This run uses the IHP SG13G2 PDK with a modified .lib file. The gates' delay, capacitance and power values were changed, so the results differ from those of the original IHP SG13G2. The other PDK files (.lef, .gds, wire RC) are unchanged.

===== src/rtl/ff256_ct_seq_param_pkg.sv =====
// ff256_ct_seq_param_pkg: shared states, register bit positions and coefficient helpers
package ff256_ct_seq_param_pkg;

    typedef enum logic [2:0] {IDLE, RUN, DRAIN, DONE} state_t;

    localparam int CTRL_START = 0;
    localparam int CTRL_CLEAR = 1;

    localparam int STAT_DONE  = 0;
    localparam int STAT_BUSY  = 1;
    localparam int STAT_STATE = 2;
    localparam int STAT_K     = 5;

    localparam logic [8:0] DEFAULT_POLY = 9'h11D;

    // Flat image of logic [0:n-1][0:n-1][7:0]; element [k][m] sits at bit ((n-1-k)*n+(n-1-m))*8
    function automatic logic [2047:0] identity_coef(input int n);
        identity_coef = '0;
        for (int i = 0; i < n; i++) identity_coef[(n - 1 - i) * (n + 1) * 8] = 1'b1;
    endfunction

endpackage


===== src/rtl/ff256_gf_mult.sv =====
// ff256_gf_mult: combinational GF(2^8) multiplier reduced by POLY
module ff256_gf_mult
    import ff256_ct_seq_param_pkg::*;
#(
    parameter logic [8:0] POLY = DEFAULT_POLY
)(
    input  logic [7:0] a,
    input  logic [7:0] b,
    output logic [7:0] p
);
    logic [7:0] sh;

    always_comb begin
        p  = '0;
        sh = a;
        for (int i = 0; i < 8; i++) begin
            p  = b[i] ? p ^ sh : p;
            sh = {sh[6:0], 1'b0} ^ (sh[7] ? POLY[7:0] : 8'h00);
        end
    end

endmodule


===== src/rtl/ff256_ct_seq_param.sv =====
// ff256_ct_seq_param: sequential GF(2^8) matrix transform engine with a Wishbone slave port
module ff256_ct_seq_param
    import ff256_ct_seq_param_pkg::*;
#(
    parameter int                          N          = 8,
    parameter logic [8:0]                  POLY       = DEFAULT_POLY,
    parameter logic [0:N-1][0:N-1][7:0]    COEF       = (N*N*8)'(identity_coef(N)),
    parameter int                          DATA_WIDTH = 32,
    parameter int                          ADR_WIDTH  = 4
)(
    input  logic                      clk,
    input  logic                      reset,
    input  logic [ADR_WIDTH-1:0]      adr_i,
    input  logic [DATA_WIDTH-1:0]     data_i,
    output logic [DATA_WIDTH-1:0]     data_o,
    input  logic                      we_i,
    input  logic [DATA_WIDTH/8-1:0]   sel_i,
    input  logic                      stb_i,
    input  logic                      cyc_i,
    output logic                      ack_o,
    output logic                      busy_o,
    output logic                      done_o
);
    localparam int W  = N / 4;
    localparam int KW = $clog2(N);
    localparam logic [ADR_WIDTH-1:0] A_CTRL = ADR_WIDTH'(W);
    localparam logic [ADR_WIDTH-1:0] A_STAT = ADR_WIDTH'(W + 1);

    state_t                state;
    logic [4:0]            k;
    logic [W-1:0][31:0]    in_w;
    logic [N-1:0][7:0]     x_s, prod, prod_c, work, res;
    logic                  pv;
    logic [7:0]            red;
    logic [31:0]           status;
    logic                  acc, wr, start, clr;

    assign acc   = stb_i & cyc_i & ~ack_o;
    assign wr    = acc & we_i;
    assign start = wr && adr_i == A_CTRL && data_i[CTRL_START];
    assign clr   = wr && adr_i == A_CTRL && data_i[CTRL_CLEAR];

    for (genvar i = 0; i < N; i++) begin : g_mul
        ff256_gf_mult #(.POLY(POLY)) u_mul (
            .a(COEF[k[KW-1:0]][i]),
            .b(x_s[i]),
            .p(prod_c[i])
        );
    end

    always_comb begin
        red = '0;
        for (int i = 0; i < N; i++) red = red ^ prod[i];
    end

    always_comb begin
        status                  = '0;
        status[STAT_DONE]       = done_o;
        status[STAT_BUSY]       = busy_o;
        status[STAT_STATE +: 3] = state;
        status[STAT_K +: 5]     = k;
    end

    always_comb begin
        data_o = 32'hAABBCCDD;
        for (int i = 0; i < W; i++) data_o = adr_i == ADR_WIDTH'(i) ? in_w[i] : data_o;
        data_o = adr_i == A_CTRL ? '0 : data_o;
        data_o = adr_i == A_STAT ? status : data_o;
        for (int i = 0; i < W; i++) data_o = adr_i == ADR_WIDTH'(W + 2 + i) ? res[4*i +: 4] : data_o;
    end

    // Row k is registered as products at E(k+1) and shifted into work at E(k+2)
    always_ff @(posedge clk or negedge reset) begin
        if (!reset) begin
            state  <= IDLE;
            k      <= '0;
            busy_o <= 1'b0;
            done_o <= 1'b0;
            ack_o  <= 1'b0;
            in_w   <= '0;
            x_s    <= '0;
            prod   <= '0;
            pv     <= 1'b0;
            work   <= '0;
            res    <= '0;
        end else begin
            ack_o <= acc;
            for (int i = 0; i < W; i++)
                for (int b = 0; b < 4; b++)
                    if (wr && !busy_o && adr_i == ADR_WIDTH'(i) && sel_i[b])
                        in_w[i][8*b +: 8] <= data_i[8*b +: 8];
            pv <= state == RUN;
            if (state == RUN) prod <= prod_c;
            if (pv) work <= {red, work[N-1:1]};
            case (state)
                IDLE, DONE: begin
                    if (start) begin
                        state  <= RUN;
                        k      <= '0;
                        x_s    <= in_w;
                        busy_o <= 1'b1;
                        done_o <= 1'b0;
                    end else if (clr && state == DONE) begin
                        state  <= IDLE;
                        done_o <= 1'b0;
                    end
                end
                RUN: begin
                    k <= k + 5'd1;
                    if (k == 5'(N - 1)) state <= DRAIN;
                end
                DRAIN: begin
                    k <= k + 5'd1;
                    if (k == 5'(N + 1)) begin
                        state  <= DONE;
                        busy_o <= 1'b0;
                        done_o <= 1'b1;
                        res    <= work;
                    end
                end
                default: state <= IDLE;
            endcase
        end
    end

endmodule


===== config.mk =====
export PLATFORM = ihp-sg13g2
export DESIGN_NAME = ff256_ct_seq_param
export DESIGN_NICKNAME = d
export VERILOG_FILES = /design/src/rtl/ff256_ct_seq_param_pkg.sv /design/src/rtl/ff256_gf_mult.sv /design/src/rtl/ff256_ct_seq_param.sv
export SDC_FILE = /design/constraint.sdc
export NUM_CORES = 1
export LEC_CHECK = 0
export BUFFER_PORTS_ARGS = -buffer_cell sg13g2_buf_2
export CAP_MARGIN = 20
export CORE_AREA = 24 24 244 247
export DETAILED_ROUTE_END_ITERATION = 7
export DIE_AREA = 0 0 268 271
export GPL_TIMING_DRIVEN = 0
export LIB_FILES = /design/modified/sg13g2_stdcell_typ_1p20V_25C.lib
export PLACE_DENSITY = 0.73
export SLEW_MARGIN = 20
export SYNTH_ARGS = -nofsm -noshare
export SYNTH_HDL_FRONTEND = slang
export SYNTH_SLANG_ARGS = --single-unit

===== constraint.sdc =====
create_clock -name clk -period 4 [get_ports clk]
set_clock_uncertainty 0.2 [all_clocks]
set_input_delay 0.2 -clock clk [delete_from_list [all_inputs] [get_ports clk]]
set_output_delay 0.2 -clock clk [all_outputs]
set_load 0.005 [all_outputs]

===== ihp-sg13g2_excerpts/config.mk =====
# Excerpt of ihp-sg13g2/config.mk
# The design's config.mk overrides what is set with ?=.
export DONT_USE_CELLS += \
sg13g2_lgcp_1 \
sg13g2_sighold \
sg13g2_slgcp_1 \
sg13g2_dfrbp_2
export MIN_ROUTING_LAYER    ?= Metal2
export MAX_ROUTING_LAYER    ?= Metal5

===== ihp-sg13g2_excerpts/tech.lef =====
# Excerpt of ihp-sg13g2/lef/sg13g2_tech.lef
LAYER Metal1
  TYPE ROUTING ;
  DIRECTION HORIZONTAL ;
  PITCH 0.42 ;
  WIDTH 0.16 ;
END Metal1
LAYER Metal2
  TYPE ROUTING ;
  DIRECTION VERTICAL ;
  PITCH 0.48 ;
  WIDTH 0.20 ;
END Metal2
LAYER Metal3
  TYPE ROUTING ;
  DIRECTION HORIZONTAL ;
  PITCH 0.42 ;
  WIDTH 0.20 ;
END Metal3
LAYER Metal4
  TYPE ROUTING ;
  DIRECTION VERTICAL ;
  PITCH 0.48 ;
  WIDTH 0.20 ;
END Metal4
LAYER Metal5
  TYPE ROUTING ;
  DIRECTION HORIZONTAL ;
  PITCH 0.42 ;
  WIDTH 0.20 ;
END Metal5
# Excerpt of ihp-sg13g2/lef/sg13g2_stdcell.lef
SITE CoreSite
  CLASS CORE ;
  SIZE 0.48 BY 3.78 ;
END CoreSite

===== ihp-sg13g2_excerpts/setRC.tcl =====
# Excerpt of ihp-sg13g2/setRC.tcl
# kohm/um and pF/um, for estimates until the routed wires are extracted.
set_layer_rc -layer Metal2 -resistance 2.53519E-03 -capacitance 1.69121E-04
set_layer_rc -layer Metal3 -resistance 1.54329E-03 -capacitance 1.82832E-04
set_layer_rc -layer Metal4 -resistance 6.31424E-04 -capacitance 1.66454E-04
set_layer_rc -layer Metal5 -resistance 6.84051E-04 -capacitance 8.57431E-05
set_wire_rc -signal -resistance 2.07259E-03 -capacitance 1.73072E-04
set_wire_rc -clock -resistance 2.48603E-03 -capacitance 1.44812E-04

===== ihp-sg13g2_excerpts/modified/cells.lib =====
/* modified .lib (not the original values) */
/* Excerpt of the modified library that the flow read. It holds, for a selection of cell families,
   the type with the most total area after synthesis of run 1. Some cells of the worst setup path
   after synthesis of run 1 are included. Some of that path's arcs have their delay table, with only
   the index points near the path's slews and loads. Where several tables fit an arc's edges, the
   slowest sets its delay; tables that set no delay on this path are left out. The other tables are
   samples, cut to their first index points. Other cells, attributes and tables are omitted. */
/* /design/modified/sg13g2_stdcell_typ_1p20V_25C.lib (modified) */
library (sg13g2_stdcell_typ_1p20V_25C) {
  delay_model : table_lookup;
  capacitive_load_unit (1,pf);
  leakage_power_unit : "1pW";
  time_unit : "1ns";
  voltage_unit : "1V";
  nom_voltage : 1.2;
  power_lut_template (POWER_7x7ds1) {
    variable_1 : input_transition_time;
    variable_2 : total_output_net_capacitance;
  }
  lu_table_template (TIMING_DELAY_7x7ds1) {
    variable_1 : input_net_transition;
    variable_2 : total_output_net_capacitance;
  }
  power_lut_template (passive_POWER_7x1ds1) {
    variable_1 : input_transition_time;
  }
  cell (sg13g2_a22oi_1) {
    area : 10.8486;
    cell_leakage_power : 52.7687;
    pin (Y) {
      direction : "output";
      function : "!((A1*A2)+(B1*B2))";
      timing () {
        related_pin : "A1";
        timing_sense : negative_unate;
        timing_type : combinational;
        cell_rise (TIMING_DELAY_7x7ds1) {
          index_1 ("0.0186, 0.0966, 0.174");
          index_2 ("0.001, 0.0234, 0.039");
          values ( \
            "0.0654311, 0.224515, 0.333647", \
            "0.0992539, 0.264816, 0.374398", \
            "0.119367, 0.298361, 0.408923" \
          );
        }
      }
      internal_power () {
        related_pin : "B2";
        rise_power (POWER_7x7ds1) {
          index_1 ("0.0186, 0.0966");
          index_2 ("0.001, 0.0234, 0.039");
          values ( \
            "0.00233809, 0.00255887, 0.00254821", \
            "0.00209882, 0.00235456, 0.00240915" \
          );
        }
      }
    }
    pin (A1) {
      direction : "input";
      capacitance : 0.00347604;
    }
    pin (A2) {
      direction : "input";
      capacitance : 0.00346717;
    }
    pin (B1) {
      direction : "input";
      capacitance : 0.00340241;
    }
    pin (B2) {
      direction : "input";
      capacitance : 0.00337724;
    }
  }
  cell (sg13g2_and2_2) {
    area : 10.8864;
    cell_leakage_power : 151.43;
    pin (X) {
      direction : "output";
      function : "(A*B)";
      timing () {
        related_pin : "B";
        timing_sense : positive_unate;
        timing_type : combinational;
        cell_rise (TIMING_DELAY_7x7ds1) {
          index_1 ("0.0186, 0.0966");
          index_2 ("0.001, 0.0468, 0.078");
          values ( \
            "0.139938, 0.266033, 0.337359", \
            "0.194377, 0.321615, 0.393028" \
          );
        }
      }
    }
    pin (A) {
      direction : "input";
      capacitance : 0.003351;
    }
    pin (B) {
      direction : "input";
      capacitance : 0.00337025;
    }
  }
  cell (sg13g2_buf_1) {
    area : 7.2576;
    cell_leakage_power : 69.4997;
    pin (X) {
      direction : "output";
      function : "A";
    }
    pin (A) {
      direction : "input";
      capacitance : 0.00208232;
    }
  }
  cell (sg13g2_buf_16) {
    area : 45.36;
    pin (X) {
      direction : "output";
      function : "A";
      timing () {
        related_pin : "A";
        timing_sense : positive_unate;
        timing_type : combinational;
        cell_fall (TIMING_DELAY_7x7ds1) {
          index_1 ("0.0186, 0.0966");
          index_2 ("0.001, 0.3744");
          values ( \
            "0.0700664, 0.143812", \
            "0.111174, 0.186356" \
          );
        }
      }
    }
    pin (A) {
      direction : "input";
      capacitance : 0.0156859;
    }
  }
  cell (sg13g2_dfrbpq_1) {
    area : 48.9888;
    cell_leakage_power : 301.204;
    pin (Q) {
      direction : "output";
      function : "IQ";
      timing () {
        related_pin : "CLK";
        timing_sense : non_unate;
        timing_type : rising_edge;
        cell_rise (TIMING_DELAY_7x7ds1) {
          index_1 ("0.0186, 0.0966");
          index_2 ("0.001, 0.0234, 0.039");
          values ( \
            "0.192264, 0.272514, 0.325793", \
            "0.238476, 0.319433, 0.372855" \
          );
        }
      }
    }
    pin (CLK) {
      direction : "input";
      capacitance : 0.00246502;
      internal_power () {
        rise_power (passive_POWER_7x1ds1) {
          index_1 ("0.0186, 0.0966, 0.174");
          values ( \
            "0.00883744, 0.0085284, 0.00854952" \
          );
        }
      }
    }
    pin (D) {
      direction : "input";
      capacitance : 0.00126346;
    }
    pin (RESET_B) {
      direction : "input";
      capacitance : 0.00452713;
    }
    ff (IQ,IQN) {
      clear : "RESET_B'";
      clocked_on : "CLK";
      next_state : "D";
    }
  }
  cell (sg13g2_inv_1) {
    area : 5.4432;
    cell_leakage_power : 36.5419;
    pin (Y) {
      direction : "output";
      function : "!(A)";
      timing () {
        related_pin : "A";
        timing_sense : negative_unate;
        timing_type : combinational;
        cell_rise (TIMING_DELAY_7x7ds1) {
          index_1 ("0.0186, 0.0966, 0.174");
          index_2 ("0.001, 0.0234, 0.039");
          values ( \
            "0.0238551, 0.0984804, 0.148639", \
            "0.0462067, 0.14776, 0.199917", \
            "0.0573728, 0.186795, 0.245035" \
          );
        }
      }
    }
    pin (A) {
      direction : "input";
      capacitance : 0.00344094;
    }
  }
  cell (sg13g2_mux2_1) {
    area : 18.144;
    cell_leakage_power : 172.437;
    pin (X) {
      direction : "output";
      function : "(!S*A0)+(S*A1)";
      timing () {
        related_pin : "S";
        timing_sense : negative_unate;
        timing_type : combinational;
        when : "(A0 * !A1)";
        cell_fall (TIMING_DELAY_7x7ds1) {
          index_1 ("0.0186, 0.0966");
          index_2 ("0.001, 0.0234, 0.039");
          values ( \
            "0.223157, 0.329541, 0.387706", \
            "0.276907, 0.383175, 0.441536" \
          );
        }
      }
      internal_power () {
        related_pin : "S";
        rise_power (POWER_7x7ds1) {
          index_1 ("0.0186, 0.0966, 0.174");
          index_2 ("0.001, 0.0234");
          values ( \
            "0.00825986, 0.00860621", \
            "0.00817674, 0.00850552", \
            "0.00814835, 0.0084127" \
          );
        }
      }
    }
    pin (A0) {
      direction : "input";
      capacitance : 0.00283616;
    }
    pin (A1) {
      direction : "input";
      capacitance : 0.0029423;
    }
    pin (S) {
      direction : "input";
      capacitance : 0.00515132;
    }
  }
  cell (sg13g2_nand2_1) {
    area : 7.2576;
    cell_leakage_power : 64.9965;
    pin (Y) {
      direction : "output";
      function : "!(A*B)";
      timing () {
        related_pin : "A";
        timing_sense : negative_unate;
        timing_type : combinational;
        cell_rise (TIMING_DELAY_7x7ds1) {
          index_1 ("0.0186, 0.0966, 0.174");
          index_2 ("0.001, 0.0234, 0.039");
          values ( \
            "0.0240811, 0.0920719, 0.137902", \
            "0.0463279, 0.137284, 0.184748", \
            "0.0574301, 0.173106, 0.22624" \
          );
        }
      }
    }
    pin (A) {
      direction : "input";
      capacitance : 0.00380943;
    }
    pin (B) {
      direction : "input";
      capacitance : 0.00393112;
    }
  }
  cell (sg13g2_nor2_2) {
    area : 10.8864;
    pin (Y) {
      direction : "output";
      function : "!(A+B)";
      timing () {
        related_pin : "B";
        timing_sense : negative_unate;
        timing_type : combinational;
        cell_rise (TIMING_DELAY_7x7ds1) {
          index_1 ("0.0186, 0.0966");
          index_2 ("0.001, 0.0234, 0.039, 0.0648");
          values ( \
            "0.0506293, 0.161887, 0.236309, 0.35821", \
            "0.0840834, 0.217184, 0.293278, 0.416033" \
          );
        }
      }
    }
    pin (A) {
      direction : "input";
      capacitance : 0.00620955;
    }
    pin (B) {
      direction : "input";
      capacitance : 0.00599662;
    }
  }
  cell (sg13g2_nor2b_1) {
    area : 9.072;
    cell_leakage_power : 98.9961;
    pin (Y) {
      direction : "output";
      function : "!(A+!B_N)";
    }
    pin (A) {
      direction : "input";
      capacitance : 0.00312812;
    }
    pin (B_N) {
      direction : "input";
      capacitance : 0.00242455;
    }
  }
  cell (sg13g2_nor2b_2) {
    area : 12.7008;
    pin (Y) {
      direction : "output";
      function : "!(A+!B_N)";
      timing () {
        related_pin : "B_N";
        timing_sense : positive_unate;
        timing_type : combinational;
        cell_rise (TIMING_DELAY_7x7ds1) {
          index_1 ("0.0966, 0.174, 0.3294");
          index_2 ("0.001, 0.0468, 0.078");
          values ( \
            "0.190032, 0.410967, 0.557802", \
            "0.231183, 0.453411, 0.600189", \
            "0.2916, 0.516435, 0.663275" \
          );
        }
      }
    }
    pin (A) {
      direction : "input";
      capacitance : 0.00606867;
    }
    pin (B_N) {
      direction : "input";
      capacitance : 0.0028681;
    }
  }
  cell (sg13g2_o21ai_1) {
    area : 9.072;
    cell_leakage_power : 96.2464;
    pin (Y) {
      direction : "output";
      function : "!((A1+A2)*B1)";
      timing () {
        related_pin : "A1";
        timing_sense : negative_unate;
        timing_type : combinational;
        cell_rise (TIMING_DELAY_7x7ds1) {
          index_1 ("0.0186, 0.0966");
          index_2 ("0.001, 0.0234");
          values ( \
            "0.131009, 0.438309", \
            "0.186883, 0.501823" \
          );
        }
      }
    }
    pin (A1) {
      direction : "input";
      capacitance : 0.00300068;
    }
    pin (A2) {
      direction : "input";
      capacitance : 0.00297313;
    }
    pin (B1) {
      direction : "input";
      capacitance : 0.00285657;
    }
  }
  cell (sg13g2_or2_1) {
    area : 9.072;
    cell_leakage_power : 63.1923;
    pin (X) {
      direction : "output";
      function : "(A+B)";
      timing () {
        related_pin : "A";
        timing_sense : positive_unate;
        timing_type : combinational;
        cell_rise (TIMING_DELAY_7x7ds1) {
          index_1 ("0.0186, 0.0966");
          index_2 ("0.001, 0.0234, 0.039");
          values ( \
            "0.0580577, 0.126011, 0.170747", \
            "0.0963363, 0.164829, 0.209619" \
          );
        }
      }
    }
    pin (A) {
      direction : "input";
      capacitance : 0.00298719;
    }
    pin (B) {
      direction : "input";
      capacitance : 0.00277952;
    }
  }
  cell (sg13g2_xnor2_1) {
    area : 14.5152;
    cell_leakage_power : 140.232;
    pin (Y) {
      direction : "output";
      function : "!(A^B)";
      timing () {
        related_pin : "A";
        timing_sense : non_unate;
        timing_type : combinational;
        cell_rise (TIMING_DELAY_7x7ds1) {
          index_1 ("0.0186, 0.0966, 0.174");
          index_2 ("0.001, 0.0234, 0.039");
          values ( \
            "0.0592917, 0.203192, 0.301218", \
            "0.0893122, 0.238255, 0.336678", \
            "0.107961, 0.26854, 0.367813" \
          );
        }
      }
    }
    pin (A) {
      direction : "input";
      capacitance : 0.00579044;
    }
    pin (B) {
      direction : "input";
      capacitance : 0.00524096;
    }
  }
}

Results with the modified .lib:
[Yosys cells after proc, flatten, opt, wreduce, memory -nomap -nowiden]
Memories as Yosys holds them, arrays and structs flattened.
Cells that the tools add are included.
W data, S select, Z words.
Cells by class
  bitwise operators: 124
  add/subtract/negate cells: 1
  reductions and logical operators: 28
  mux-type cells: 142
  equality and inequality tests: 14
  multipliers: 0
  order comparisons: 1
  shift-type cells: 0
  div/mod/pow operators: 0
Operators with widths (number)
  $xor A8 B8 Y8: 119
  $mux W8: 64
  $mux W5: 57
  $mux W32: 6
  $mux W64: 2
  $logic_and A1 B1 Y1: 15
  $mux W3: 4
  $pmux W5 S2: 1
  $pmux W3 S3: 1
  $reduce_and A3 Y1: 3
  $eq A4 B2 Y1 const B: 2
  $eq A4 B3 Y1 const B: 2
  $eq A3 B2 Y1 const B: 2
  $reduce_and A2 Y1: 3
  $add A5 B1 Y5 const B: 1
  $eq A5 B3 Y1 const B: 1
  $eq A5 B4 Y1 const B: 1
  $mux W1: 5
  $eq A4 B1 Y1 const B: 1
  $ge A4 B4 Y1 const B: 1
  $logic_not A4 Y1: 1
  $ne A2 B2 Y1 const B: 2
  $not A3 Y4: 1
  $pmux W1 S2: 2
  other kinds (9): 13
Storage, ports and cells
  output and inout port bits: 35
  memories kept: 1
  latch bits: 0
  word-level logic and storage cells: 357
  memory bits (writable): 0
  bits in read-only memories: 512
  input port bits: 45
  flip-flop bits (word level): 332
Memories
  (no name shown): words 8, bits a word 64, rd ports 1, clocked after memory_dff 0, write ports 0, RTL line ff256_ct_seq_param.sv:45  | .a(COEF[k[KW-1:0]][i]),

[Longest topological paths before layout]
Gate-level depths: netlist of run 1.
  word-level depth: 20
  gate-level depth with buffers: 9
  depth with buffers taken out: 5

[Hierarchy]
Synthesis of run 1 repeated with hierarchy kept, for this count alone.
Unflattened totals
  cell total of the unflattened synthesis: 2566
  area, all modules: 43061.6 um^2
By module, submodules not included
  ff256_ct_seq_param: times used 1, cells each 1038, sequential area each 16215.3 um^2, area an instance 26037.4 um^2
  ff256_gf_mult: times used 8, cells each 191, sequential area each 0.0 um^2, area an instance 2128.0 um^2

[Worst setup path after synthesis of run 1]
No wires, ideal clock.
  kind: input-to-reg
  from: input port adr_i[1]
  to: register in_w[0] (netlist bit)
  path buffers: 3
  stages on the path: 8
  data arrival time: 1.631 ns
  setup slack: 2.010 ns
  required time: 3.641 ns
  setup time: 0.159 ns
  path through: buf_16 nor2_2 nor2b_2 buf_8 and3_2 and2_2 buf_8 mux2_1
On the way
  word-level cells in the longest chain between the ends: 3
Ends and longest elaborated chain
  start, declared: RTL line ff256_ct_seq_param.sv:13  | input logic [ADR_WIDTH-1:0] adr_i,
  $logic_not A4 Y1: RTL line ff256_ct_seq_param.sv:90  | if (wr && !busy_o && adr_i == ADR_WIDTH'(i) && sel_i[b])
  $logic_and A1 B1 Y1 (2 in series): RTL line ff256_ct_seq_param.sv:90
  end signal, assigned by index: RTL line ff256_ct_seq_param.sv:91  | in_w[i][8*b +: 8] <= data_i[8*b +: 8];
  end, declared: RTL line ff256_ct_seq_param.sv:31  | logic [W-1:0][31:0] in_w;
Every way passes these cells.
A chain may end at the register's enable or synchronous reset.

[Final worst setup path of run 1]
  from: input port cyc_i
  to: register x_s[15] (netlist bit)
On the way
  word-level cells in the longest chain between the ends: 6
Ends and longest elaborated chain
  start, declared: RTL line ff256_ct_seq_param.sv:19  | input logic cyc_i,
  $and A1 B1 Y1 (2 in series): RTL line ff256_ct_seq_param.sv:38  | assign acc = stb_i & cyc_i & ~ack_o;
  $and A1 B1 Y1: RTL line ff256_ct_seq_param.sv:39  | assign wr = acc & we_i;
  $logic_and A1 B1 Y1 (2 in series): RTL line ff256_ct_seq_param.sv:40  | assign start = wr && adr_i == A_CTRL && data_i[CTRL_START];
  $reduce_and A2 Y1 (no line)
  end signal, assigned: RTL line ff256_ct_seq_param.sv:100  | x_s <= in_w;
  end, declared: RTL line ff256_ct_seq_param.sv:32  | logic [N-1:0][7:0] x_s, prod, prod_c, work, res;
Every way passes these cells.

[The excerpt's cells in the synthesized netlist of run 1]
Cells by type
  dfrbpq_1: number 331, area of all instances 16215.3 um^2
  mux2_1: number 255, area of all instances 4626.7 um^2
  a22oi_1: number 76, area of all instances 824.5 um^2
  xnor2_1: number 56, area of all instances 812.9 um^2
  o21ai_1: number 66, area of all instances 598.8 um^2
  inv_1: number 78, area of all instances 424.6 um^2
  buf_1: number 42, area of all instances 304.8 um^2
  or2_1: number 21, area of all instances 190.5 um^2
  nand2_1: number 26, area of all instances 188.7 um^2
  nor2b_1: number 16, area of all instances 145.2 um^2
  buf_16: number 1, area of all instances 45.4 um^2
  and2_2: number 4, area of all instances 43.5 um^2
  nor2b_2: number 1, area of all instances 12.7 um^2
  nor2_2: number 1, area of all instances 10.9 um^2
  other types (21): number 149, area of all instances 1705.5 um^2
  all cells: number 1123, area of all instances 26149.9 um^2

[Worst setup path after synthesis of run 1, arc by arc]
No wires, ideal clock.
Launch
  kind: input-to-reg
  arrival at the input port: 0.2000 ns
Arc by arc
  buf_16: timing arc A->X, transitions fall->fall, slew at the input 0.0000 ns, fanout 8, output load 0.0319 pF, arc delay 0.0663 ns, arrival at the output 0.2663 ns
  nor2_2: timing arc B->Y, transitions fall->rise, slew at the input 0.0237 ns, fanout 8, output load 0.0273 pF, arc delay 0.1840 ns, arrival at the output 0.4503 ns
  nor2b_2: timing arc B_N->Y, transitions rise->rise, slew at the input 0.2100 ns, fanout 1, output load 0.0080 pF, arc delay 0.2793 ns, arrival at the output 0.7296 ns
  buf_8: timing arc A->X, transitions rise->rise, slew at the input 0.0909 ns, fanout 9, output load 0.0361 pF, arc delay 0.1164 ns, arrival at the output 0.8460 ns
  and3_2: timing arc A->X, transitions rise->rise, slew at the input 0.0381 ns, fanout 4, output load 0.0138 pF, arc delay 0.2357 ns, arrival at the output 1.0817 ns
  and2_2: timing arc B->X, transitions rise->rise, slew at the input 0.0896 ns, fanout 1, output load 0.0080 pF, arc delay 0.2090 ns, arrival at the output 1.2907 ns
  buf_8: timing arc A->X, transitions rise->rise, slew at the input 0.0593 ns, fanout 8, output load 0.0416 pF, arc delay 0.1017 ns, arrival at the output 1.3924 ns
  mux2_1: timing arc S->X, transitions rise->fall, slew at the input 0.0396 ns, fanout 1, output load 0.0013 pF, arc delay 0.2389 ns, arrival at the output 1.6313 ns
End of the path
  data arrival time: 1.6313 ns
  required time: 3.6411 ns
  setup slack: 2.0098 ns

Results with the modified .lib:
==> results of run 1 <==
[cell type report]
class | count | area [µm²]
buffer | 70 | 787.5
clock buffer | 57 | 2390
clock inverter | 1 | 10.89
fill | 2131 | 17630
inverter | 78 | 424.6
multi-input combinational | 644 | 8725
sequential | 331 | 16220
timing repair buffer | 217 | 2010
[power by group through the flow]
| stage | Sequential, mW | Clock, mW | Combinational, mW |
|---|---|---|---|
| final | 4.22 | 3.16 | 0.860 |
| after global routing | 4.25 | 3.28 | 0.929 |
| after CTS | 4.22 | 3.16 | 0.855 |
| after detailed placement | 4.25 | 0 | 0.822 |
| after global placement | 4.29 | 0 | 0.740 |
| after floorplan | 4.15 | 0 | 0.532 |
[kinds of logic after synthesis]
family | share of synthesized area (%)
flops | 62.01
xor+xnor | 3.108
simple gates | 5.419
compound gates | 7.136
buf+inv | 4.635
mux | 17.69
[cells in the mapped netlist, drive strengths merged]
library cell	count	share of area, %
o21ai	66	2.3
nor2b	17	0.60
inv	78	1.6
nor3	4	0.19
and3	2	0.097
nand3b	1	0.049
a21oi	30	1.1
nand2b	20	0.69
dfrbpq	331	62
nand2	30	0.89
nand3	17	0.59
a22oi	76	3.2
xnor2	56	3.1
nand4	2	0.083
or2	21	0.73
nor2	17	0.49
mux2	255	18
a21o	5	0.24
a221oi	7	0.39
and4	2	0.11
and2	7	0.27
nor4	9	0.62
buf	70	3.0
[per-stage QoR]
stage	hold WS (ps)	instances
after floorplan	119.3	1123
after global placement	168.3	1198
after detailed placement	173.9	1307
after CTS	66.74	1398
after global routing	82.01	1398
final	97.91	1398
[worst register-to-register path: stages, from the launching register on]
cell and delay (ps):
dfrbpq_1 220, nand3b_1 260, nor4_1 360, and3_1 340
buf_1 120, buf_8 100, buf_1 320, buf_8 200
buf_1 330, mux2_1 400
[repair_timing]
action,in CTS,in global routing
hold endpoints to repair,64,0
endpoints found under the setup margin,0,0
hold buffers,33,0
[metal layers]
metal	up-vias	global-route usage, %
Metal1	4743	-
Metal2	4652	25.51
Metal3	344	15.30
Metal4	2	0.3635
Metal5	-	0
[cell usage in the layout (no fill, tap or decap), types with 7 or more instances in the layout]
cell type,netlist,final
dfrbpq_1,331,331
mux2_1,255,255
buf_1,42,151
buf_2,10,85
inv_1,78,78
a22oi_1,76,76
o21ai_1,66,66
xnor2_1,56,56
buf_16,1,49
dlygate4sd3_1,0,33
a21oi_1,29,29
nand2_1,26,26
or2_1,21,21
buf_8,11,20
nand2b_1,20,20
nand3_1,17,17
nor2_1,16,16
nor2b_1,16,16
a221oi_1,7,7
[registers in the layout, summed over array words and instances (netlist names)]
signal	cells
in_w	64
pv	1
prod	64
x_s	64
work	64
state	2
busy_o	1
res	64
k	5
done_o	1
ack_o	1
[worst paths after layout]
check                      startpoint        to  depth (start not counted)
max                             cyc_i   x_s[15]                         11
min                         data_i[0]  state[0]                          3
max reg2reg                     ack_o   x_s[15]                          9
min reg2reg                   x_s[11]  prod[11]                          2
max in group asynchronous       reset   x_s[13]                          6
min in group asynchronous       reset   res[43]                          3
==> flow_summary.toml, run 1 <==
[setup_path]
max_stage_delay_ps = 400
r2r_setup_slack_ps = 990
crit_path_frequent_cell = "buf_1"
startpoint_type = "input pin"
path_max_fanout = 8
worstPathRequired_ps = 3990
cp_num_buf_inv = 7
critPathArrivalTime_ps = 3080
cp_slowest_cell = "mux2_1"
crit_type = "in -> reg"
cpLargestDelayFamily = "buffers and inverters"
path_cells = "dlygate4sd3_1 -> buf_2 -> nand3b_1 -> nor4_1 -> and3_1 -> buf_1 -> buf_8 -> buf_1 -> buf_8 -> buf_1 -> mux2_1"
cp-end-kind = "register"

[timing]
finalSetupViolations = 0
rsz0062_at_grt = "false"
min_period_over_period_pct = 77.06
tightest_slew_ps = 1030
fin_crit_ps = 3082
drv_fanout = 0
drv_slew = 0
hold_violations = 0
fin_ws_ps = 917.7
relSlewSlack_pct = 58.94
clock.fmax_mhz = 324.4
tns_ps = 0

[job]
max_cap_viol_count = 0

[clock_tree]
cts.path.max_buffers = 3
ctsResizeCount = 0
post-cts-setup-buffers = 0
clock-sinks = 331
htreeDepth = 3
cts_tree = "done"
cts_buffers = 51
clkSlewWorstSetupHoldPaths_ps = 30
clock-root-buffer = "buf_8"
clock_latency_ps = 360

[grt]
antenna_found_initial = 0
grt_usage_pct = 10.00
grt_pass1_vias = 9859
grt_max_degree = 9
grt_pass1_wl_um = 80680
grt_overflow_total = 0

[place]
dpl_cell_area_um2 = 27620
io_buffer_count = 75
gp_congestion = 0.5049
dp_hpwl_um = 43830
dpl_worst_slack_ps = 1017

[routing]
vias = 9741
via_per_inst = 6.968
route.metal3.wl_um = 23980
top_layer_used = "Metal5"
final_antenna_net_count = 0
dr.first_iter.drc_count = 667
drt-metal2-wl_um = 29330
drcViolationCount = 0
wl_per_cell_um = 39.96
wl_um = 55860
first_pass_iters = 5
metal4_length_um = 2515

[power]
p_leak_nw = 781.3
p_per_area_nw_per_um2 = 269.8
clkPwrFrac_pct = 38.4
seq_power_share_pct = 51.2
total_power_mw = 8.245
power_report.internal_total_mw = 6.659
p_sw_share_pct = 19.24
ir_drop_v = 0.004330
p_comb_share_pct = 10.4
p_sw_mw = 1.586

[cells_and_area]
area_growth_pct = 16.87
final_nets = 1438
final_util_pct = 63.41
postLayoutCellArea_um2 = 30560
drive_gt1_share_pct = 12.95
insertedDiodeCount = 0

[synth]
yosysSeqAreaShare_pct = 62.01
synth.distinct_cells = 35
yosys_register_bits = 331
syn_inst = 1123
synthesis.nets = 1168
netlist_area_um2 = 26150
yosys_warnings = 1
avgSynthCellArea_um2 = 23.29

[die]
io_pins = 80
rows = 58
start_util_pct = 54.26
die_area_um2 = 72630
die_h_um = 271
tapCellCount = 0
die_w_um = 268
core-area_um2 = 48200

[run_status]
status = "finished clean"

[min_path]
hold_path.class = "in -> reg"
Power figures use the tool's default switching activity.
==> run 2: changes to the inputs <==
- ABC_AREA: default -> 1
- CORE_AREA: 24 24 244 247 -> 24 24 247 250
- DIE_AREA: 0 0 268 271 -> 0 0 271 274
- clock period: 4 -> 3.2 ns (I/O delays scaled with it)
Results with the modified .lib:
==> flow_summary.toml, run 2 <==
[timing]
drv_slew = 0
fin_crit_ps = 2666
finalSetupViolations = 0
clock.fmax_mhz = 375.1
tightest_slew_ps = 582.3
drv_fanout = 0
hold_ws_ps = 98.68
fin_ws_ps = 534.2
rsz0062_at_grt = "false"
relSlewSlack_pct = 76.78
min_period_over_period_pct = 83.30
hold_violations = 0

[clock_tree]
clock-root-buffer = "buf_8"
ctsResizeCount = 0
post-cts-setup-buffers = 0
cts_buffers = 51
htreeDepth = 3
cts_tree = "done"
clkSlewWorstSetupHoldPaths_ps = 30
clock-sinks = 331
clock_latency_ps = 350
cts.path.max_buffers = 3

[min_path]
hold_path.class = "in -> reg"
min_delay_path_depth = 5

[routing]
wl_per_cell_um = 33.01
dr.first_iter.drc_count = 924
final_antenna_net_count = 0
vias = 12609
drcViolationCount = 0
wl_um = 63510
via_per_inst = 6.554
first_pass_iters = 5

[power]
total_power_mw = 10.77
p_per_area_nw_per_um2 = 341.1
p_leak_nw = 782.8
ir_drop_v = 0.004886

[synth]
synth_compound_area_share_pct = 13.02
syn_inst = 1611
avgSynthCellArea_um2 = 16.68
synth.distinct_cells = 24
yosys.area.top_type = "dfrbpq_1"
synth_comb_area_leader = "simple AND/OR/NAND/NOR gates"
yosys_warnings = 1
synth_top_area_share_pct = 60.33
synth_flop_cell = "dfrbpq_1"
synth_mux_area_share_pct = 0.5401
synth_most_common_cell = "dfrbpq_1"
yosys.area_share.simple_pct = 13.88
synth.area.top_cells = "dfrbpq_1 60%, o21ai_1 9.4%, nand2_1 8.4%"
synthXorXnorAreaFrac_pct = 3.078
synthTopCellsByCount = "331 x dfrbpq_1, 311 x nand2_1, 279 x o21ai_1, 252 x inv_1, 85 x a21oi_1"
netlist_area_um2 = 26880
yosysSeqAreaShare_pct = 60.33
synthesis.nets = 1656
yosys_register_bits = 331

[setup_path]
startpoint_type = "register"
crit_type = "reg -> reg"
rr_worst_depth = 12
max_stage_delay_ps = 260
path_max_fanout = 8
path_cells = "inv_1 -> nand2_2 -> inv_4 -> nor2_2 -> nand2b_1 -> buf_4 -> buf_8 -> buf_1 -> buf_4 -> buf_1 -> nand2_1 -> o21ai_1"
critPathArrivalTime_ps = 2610
cp-end-kind = "register"
cp_slowest_cell = "dfrbpq_1"
worstPathRequired_ps = 3140

[die]
tapCellCount = 0
die_w_um = 271
io_pins = 80
start_util_pct = 54.11
die_h_um = 274
die_area_um2 = 74250
core-area_um2 = 49670
rows = 59

[grt]
grt_pass1_vias = 12455
grt_pass1_wl_um = 94310
grt_usage_pct = 11.12
grt_overflow_total = 0
antenna_found_initial = 0
grt_max_degree = 9

[run_status]
status = "finished clean"

[place]
dp_cells = 1832
dp_hpwl_um = 50350
io_buffer_count = 79
gp_congestion = 0.4851
dpl_worst_slack_ps = 633.4

[job]
max_cap_viol_count = 0

[cells_and_area]
n_fill_cell = 2419
fin_cells = 1924
insertedDiodeCount = 0
final_nets = 1964
final_util_pct = 63.58
final_common_cell = "dfrbpq_1"
final_cell_mix = "331 x dfrbpq_1, 311 x nand2_1, 279 x o21ai_1"
area_growth_pct = 17.50
drive_gt1_share_pct = 10.76
## run 2: changes by cell type after synthesis, sizes merged, moves of 59 or more
cell,delta
nand2,+283
mux2,-247
o21ai,+213
inv,+184
nand3,+63
a22oi,-59
## run 2: what timing repair did
| action | CTS | global route |
|---|---|---|
| hold buffers | 34 | 0 |
| setup endpoints to repair | 0 | 0 |
| hold endpoints to repair | 65 | 0 |
## run 2: final cells by class
cell class | instances | area (µm²) | area share, %
buffer | 89 | 1007 | 3.189
clock buffer | 57 | 2390 | 7.567
clock inverter | 1 | 10.89 | 0.03447
inverter | 262 | 1452 | 4.596
multi-input combinational | 929 | 8203 | 25.98
sequential | 331 | 16220 | 51.35
timing repair buffer | 255 | 2302 | 7.291
## run 2: logic make-up after synthesis
family          after synthesis
flops                       331
simple gates                482
xor+xnor                     57
compound gates              382
buf+inv                     351
mux                           8
## run 2: report_power, final
| part | internal [mW] | switching (mW) | total (mW) |
|---|---|---|---|
| Sequential | 5.21 | 0.255 | 5.47 |
| Clock | 2.82 | 1.13 | 3.96 |
| Combinational | 0.427 | 0.920 | 1.35 |
## run 2: final timing paths
kind                           from        to  slack [ps]
max in group asynchronous     reset  in_w[32]        1610
hold reg to reg            work[54]  work[46]         190
hold / removal             sel_i[0]   in_w[0]         100
setup / recovery           state[1]    x_s[9]         530
min in group asynchronous     reset  in_w[61]         440
setup reg to reg           state[1]    x_s[9]         530
## run 2: worst max-delay path: cells and delay by family (launching register included)
family | cells | cell delay, ps
AO/OA/AOI/OAI | 1 | 140
AND/OR/NAND/NOR | 4 | 650
buffers and inverters | 7 | 1220
flip-flops | 1 | 260
## run 2: metrics by stage
stage	setup TNS, ps	cell area (µm²)
floorplan	0	26880
global placement	-498000	27590
detailed placement	0	28620
CTS	0	31580
global route	0	31580
finish	0	31580
## run 2: metal layers
| metal | wire length (µm) | global-route usage (%) | vias to the layer above |
|---|---|---|---|
| Metal1 | - | - | 6029 |
| Metal4 | 4911 | 0.6407 | 4 |
| Metal3 | 26320 | 16.40 | 578 |
| Metal5 | 48 | 0 | - |
| Metal2 | 32230 | 28.70 | 5998 |
==> run 3: changes to the inputs <==
- CORE_AREA: 24 24 247 250 -> 24 24 249 252
- DIE_AREA: 0 0 271 274 -> 0 0 273 276
- PLACE_DENSITY: 0.73 -> 0.75
- clock period: 3.2 -> 2.2 ns (I/O delays scaled with it)
Results with the modified .lib:
==> flow_summary.toml, run 3 (synthesis results as in run 2) <==
[clock_tree]
clock-sinks = 331
htreeDepth = 3
cts.path.max_buffers = 3
clock-root-buffer = "buf_8"
clkSlewWorstSetupHoldPaths_ps = 30
clock_latency_ps = 350
cts_tree = "done"
cts_buffers = 51

[cells_and_area]
area_growth_pct = 18.15
insertedDiodeCount = 0
drive_gt1_share_pct = 12.65
final_common_cell = "dfrbpq_1"
final_cell_mix = "331 x dfrbpq_1, 309 x nand2_1, 279 x o21ai_1"
final_nets = 1969
final_util_pct = 63.38

[timing]
drv_slew = 0
fin_crit_ps = 2122
relSlewSlack_pct = 77.94
finalSetupViolations = 0
clock.fmax_mhz = 471.2
tightest_slew_ps = 553.2
tns_ps = 0
rsz0062_at_grt = "true"
hold_ws_ps = 60.15
hold_violations = 0
drv_fanout = 0
min_period_over_period_pct = 96.46

[setup_path]
max_stage_delay_ps = 240
critPathArrivalTime_ps = 1810
r2r_setup_slack_ps = 120
rr_worst_depth = 11
crit_type = "in -> out"
path_cells = "buf_2 -> inv_1 -> nand2_1 -> inv_1 -> nand2_1 -> inv_2 -> buf_1 -> buf_1 -> buf_2 -> a22oi_1 -> buf_2"
cpLargestDelayFamily = "buffers and inverters"
reg2reg_to = "x_s[44]"
path_max_fanout = 8
startpoint_type = "input pin"
worstPathRequired_ps = 1890
crit_path_frequent_cell = "buf_2"
r2r_start = "ack_o"
cp-end-kind = "primary output"
cp_num_buf_inv = 8
cp_slowest_cell = "nand2_1"

[routing]
dr.first_iter.drc_count = 984
via_per_inst = 6.562
top_layer_used = "Metal5"
first_pass_iters = 5
metal4_length_um = 4873
vias = 12658
drt-metal2-wl_um = 32630
final_antenna_net_count = 0
route.metal3.wl_um = 26540
wl_per_cell_um = 33.22
wl_um = 64070
drcViolationCount = 0

[grt]
grt_pass1_wl_um = 94200
grt_overflow_total = 0
antenna_found_initial = 0
grt_max_degree = 9
grt_usage_pct = 11.02
grt_pass1_vias = 12429

[die]
core-area_um2 = 50100
tapCellCount = 0
rows = 59
die_area_um2 = 75350
die_h_um = 276
io_pins = 80
die_w_um = 273
start_util_pct = 53.65

[job]
max_cap_viol_count = 0

[power]
p_per_area_nw_per_um2 = 495.6
ir_drop_v = 0.008952
total_power_mw = 15.74
p_leak_nw = 801.3

[min_path]
worstHoldStart = "sel_i[3]"
min_delay_path_depth = 5
hold_path.class = "in -> reg"
min_to = "in_w[27]"

[run_status]
status = "finished clean"

[place]
io_buffer_count = 79
gp_congestion = 0.4908
dp_hpwl_um = 50280
-- run 3: cell count changes in the layout (fill, tap and decap cells not counted), moves of 2 or more --
cell	change
buf_1	-28
buf_2	+26
buf_4	+4
dlygate4sd3_1	+2
inv_1	-3
inv_4	+3
nand2_1	-2
nand2_2	+2
-- run 3: report_power, final --
group | switching [mW] | internal, mW | total, mW
Combinational | 1.34 | 0.658 | 1.99
Clock | 1.66 | 4.10 | 5.77
Sequential | 0.391 | 7.58 | 7.97
-- run 3: routing by layer --
metal | global-route usage, % | up-vias
Metal1 | - | 6044
Metal2 | 28.31 | 6028
Metal3 | 16.24 | 576
Metal4 | 0.7688 | 10
Metal5 | 0 | -
-- run 3: cell type report --
| cell class | count | area, µm² |
|---|---|---|
| Multi-Input combinational cell | 929 | 8214 |
| Sequential cell | 331 | 16220 |
| Timing Repair Buffer | 261 | 2451 |
| Clock inverter | 1 | 10.89 |
| Inverter | 262 | 1468 |
| Fill cell | 2383 | 18350 |
| Buffer | 88 | 1005 |
| Clock buffer | 57 | 2390 |
-- run 3: worst max-delay path by stage --
stage                   from         end  slack (ps)  depth (start not counted)
finish              adr_i[1]  data_o[14]          80                         11
CTS                     k[2]     res[46]          10                         13
global placement       reset    in_w[34]       -2580                          1
floorplan           state[1]     x_s[56]         640                          9
global route           ack_o     x_s[44]         -20                         11
detailed placement  state[1]     x_s[21]        -360                         12
-- run 3: timing repair --
item	4_1_cts	5_1_grt
hold buffers	36	0
setup buffers	3	4
cloned	0	0
endpoints found under the hold margin	65	0
resized for setup	21	25
endpoints found under the setup margin	129	125
pin swaps	9	12
-- run 3: metrics by stage --
stage | worst slack [ps] | std cells | area (µm²)
after global placement | -2579 | 1690 | 27590
after CTS | 10.59 | 1925 | 31650
after detailed placement | -361.8 | 1829 | 28600
final | 77.77 | 1929 | 31750
after global routing | -19.33 | 1929 | 31750
after floorplan | 642.6 | 1611 | 26880
-- run 3: worst reg2reg max path: stages (launching register included) --
cell and delay, ps:
dfrbpq_1 220, inv_1 70, nand4_1 150, inv_2 90, nand3_1 160, nand2b_1 150
buf_4 120, buf_8 90, buf_4 120, buf_8 100, buf_2 150, o21ai_1 250
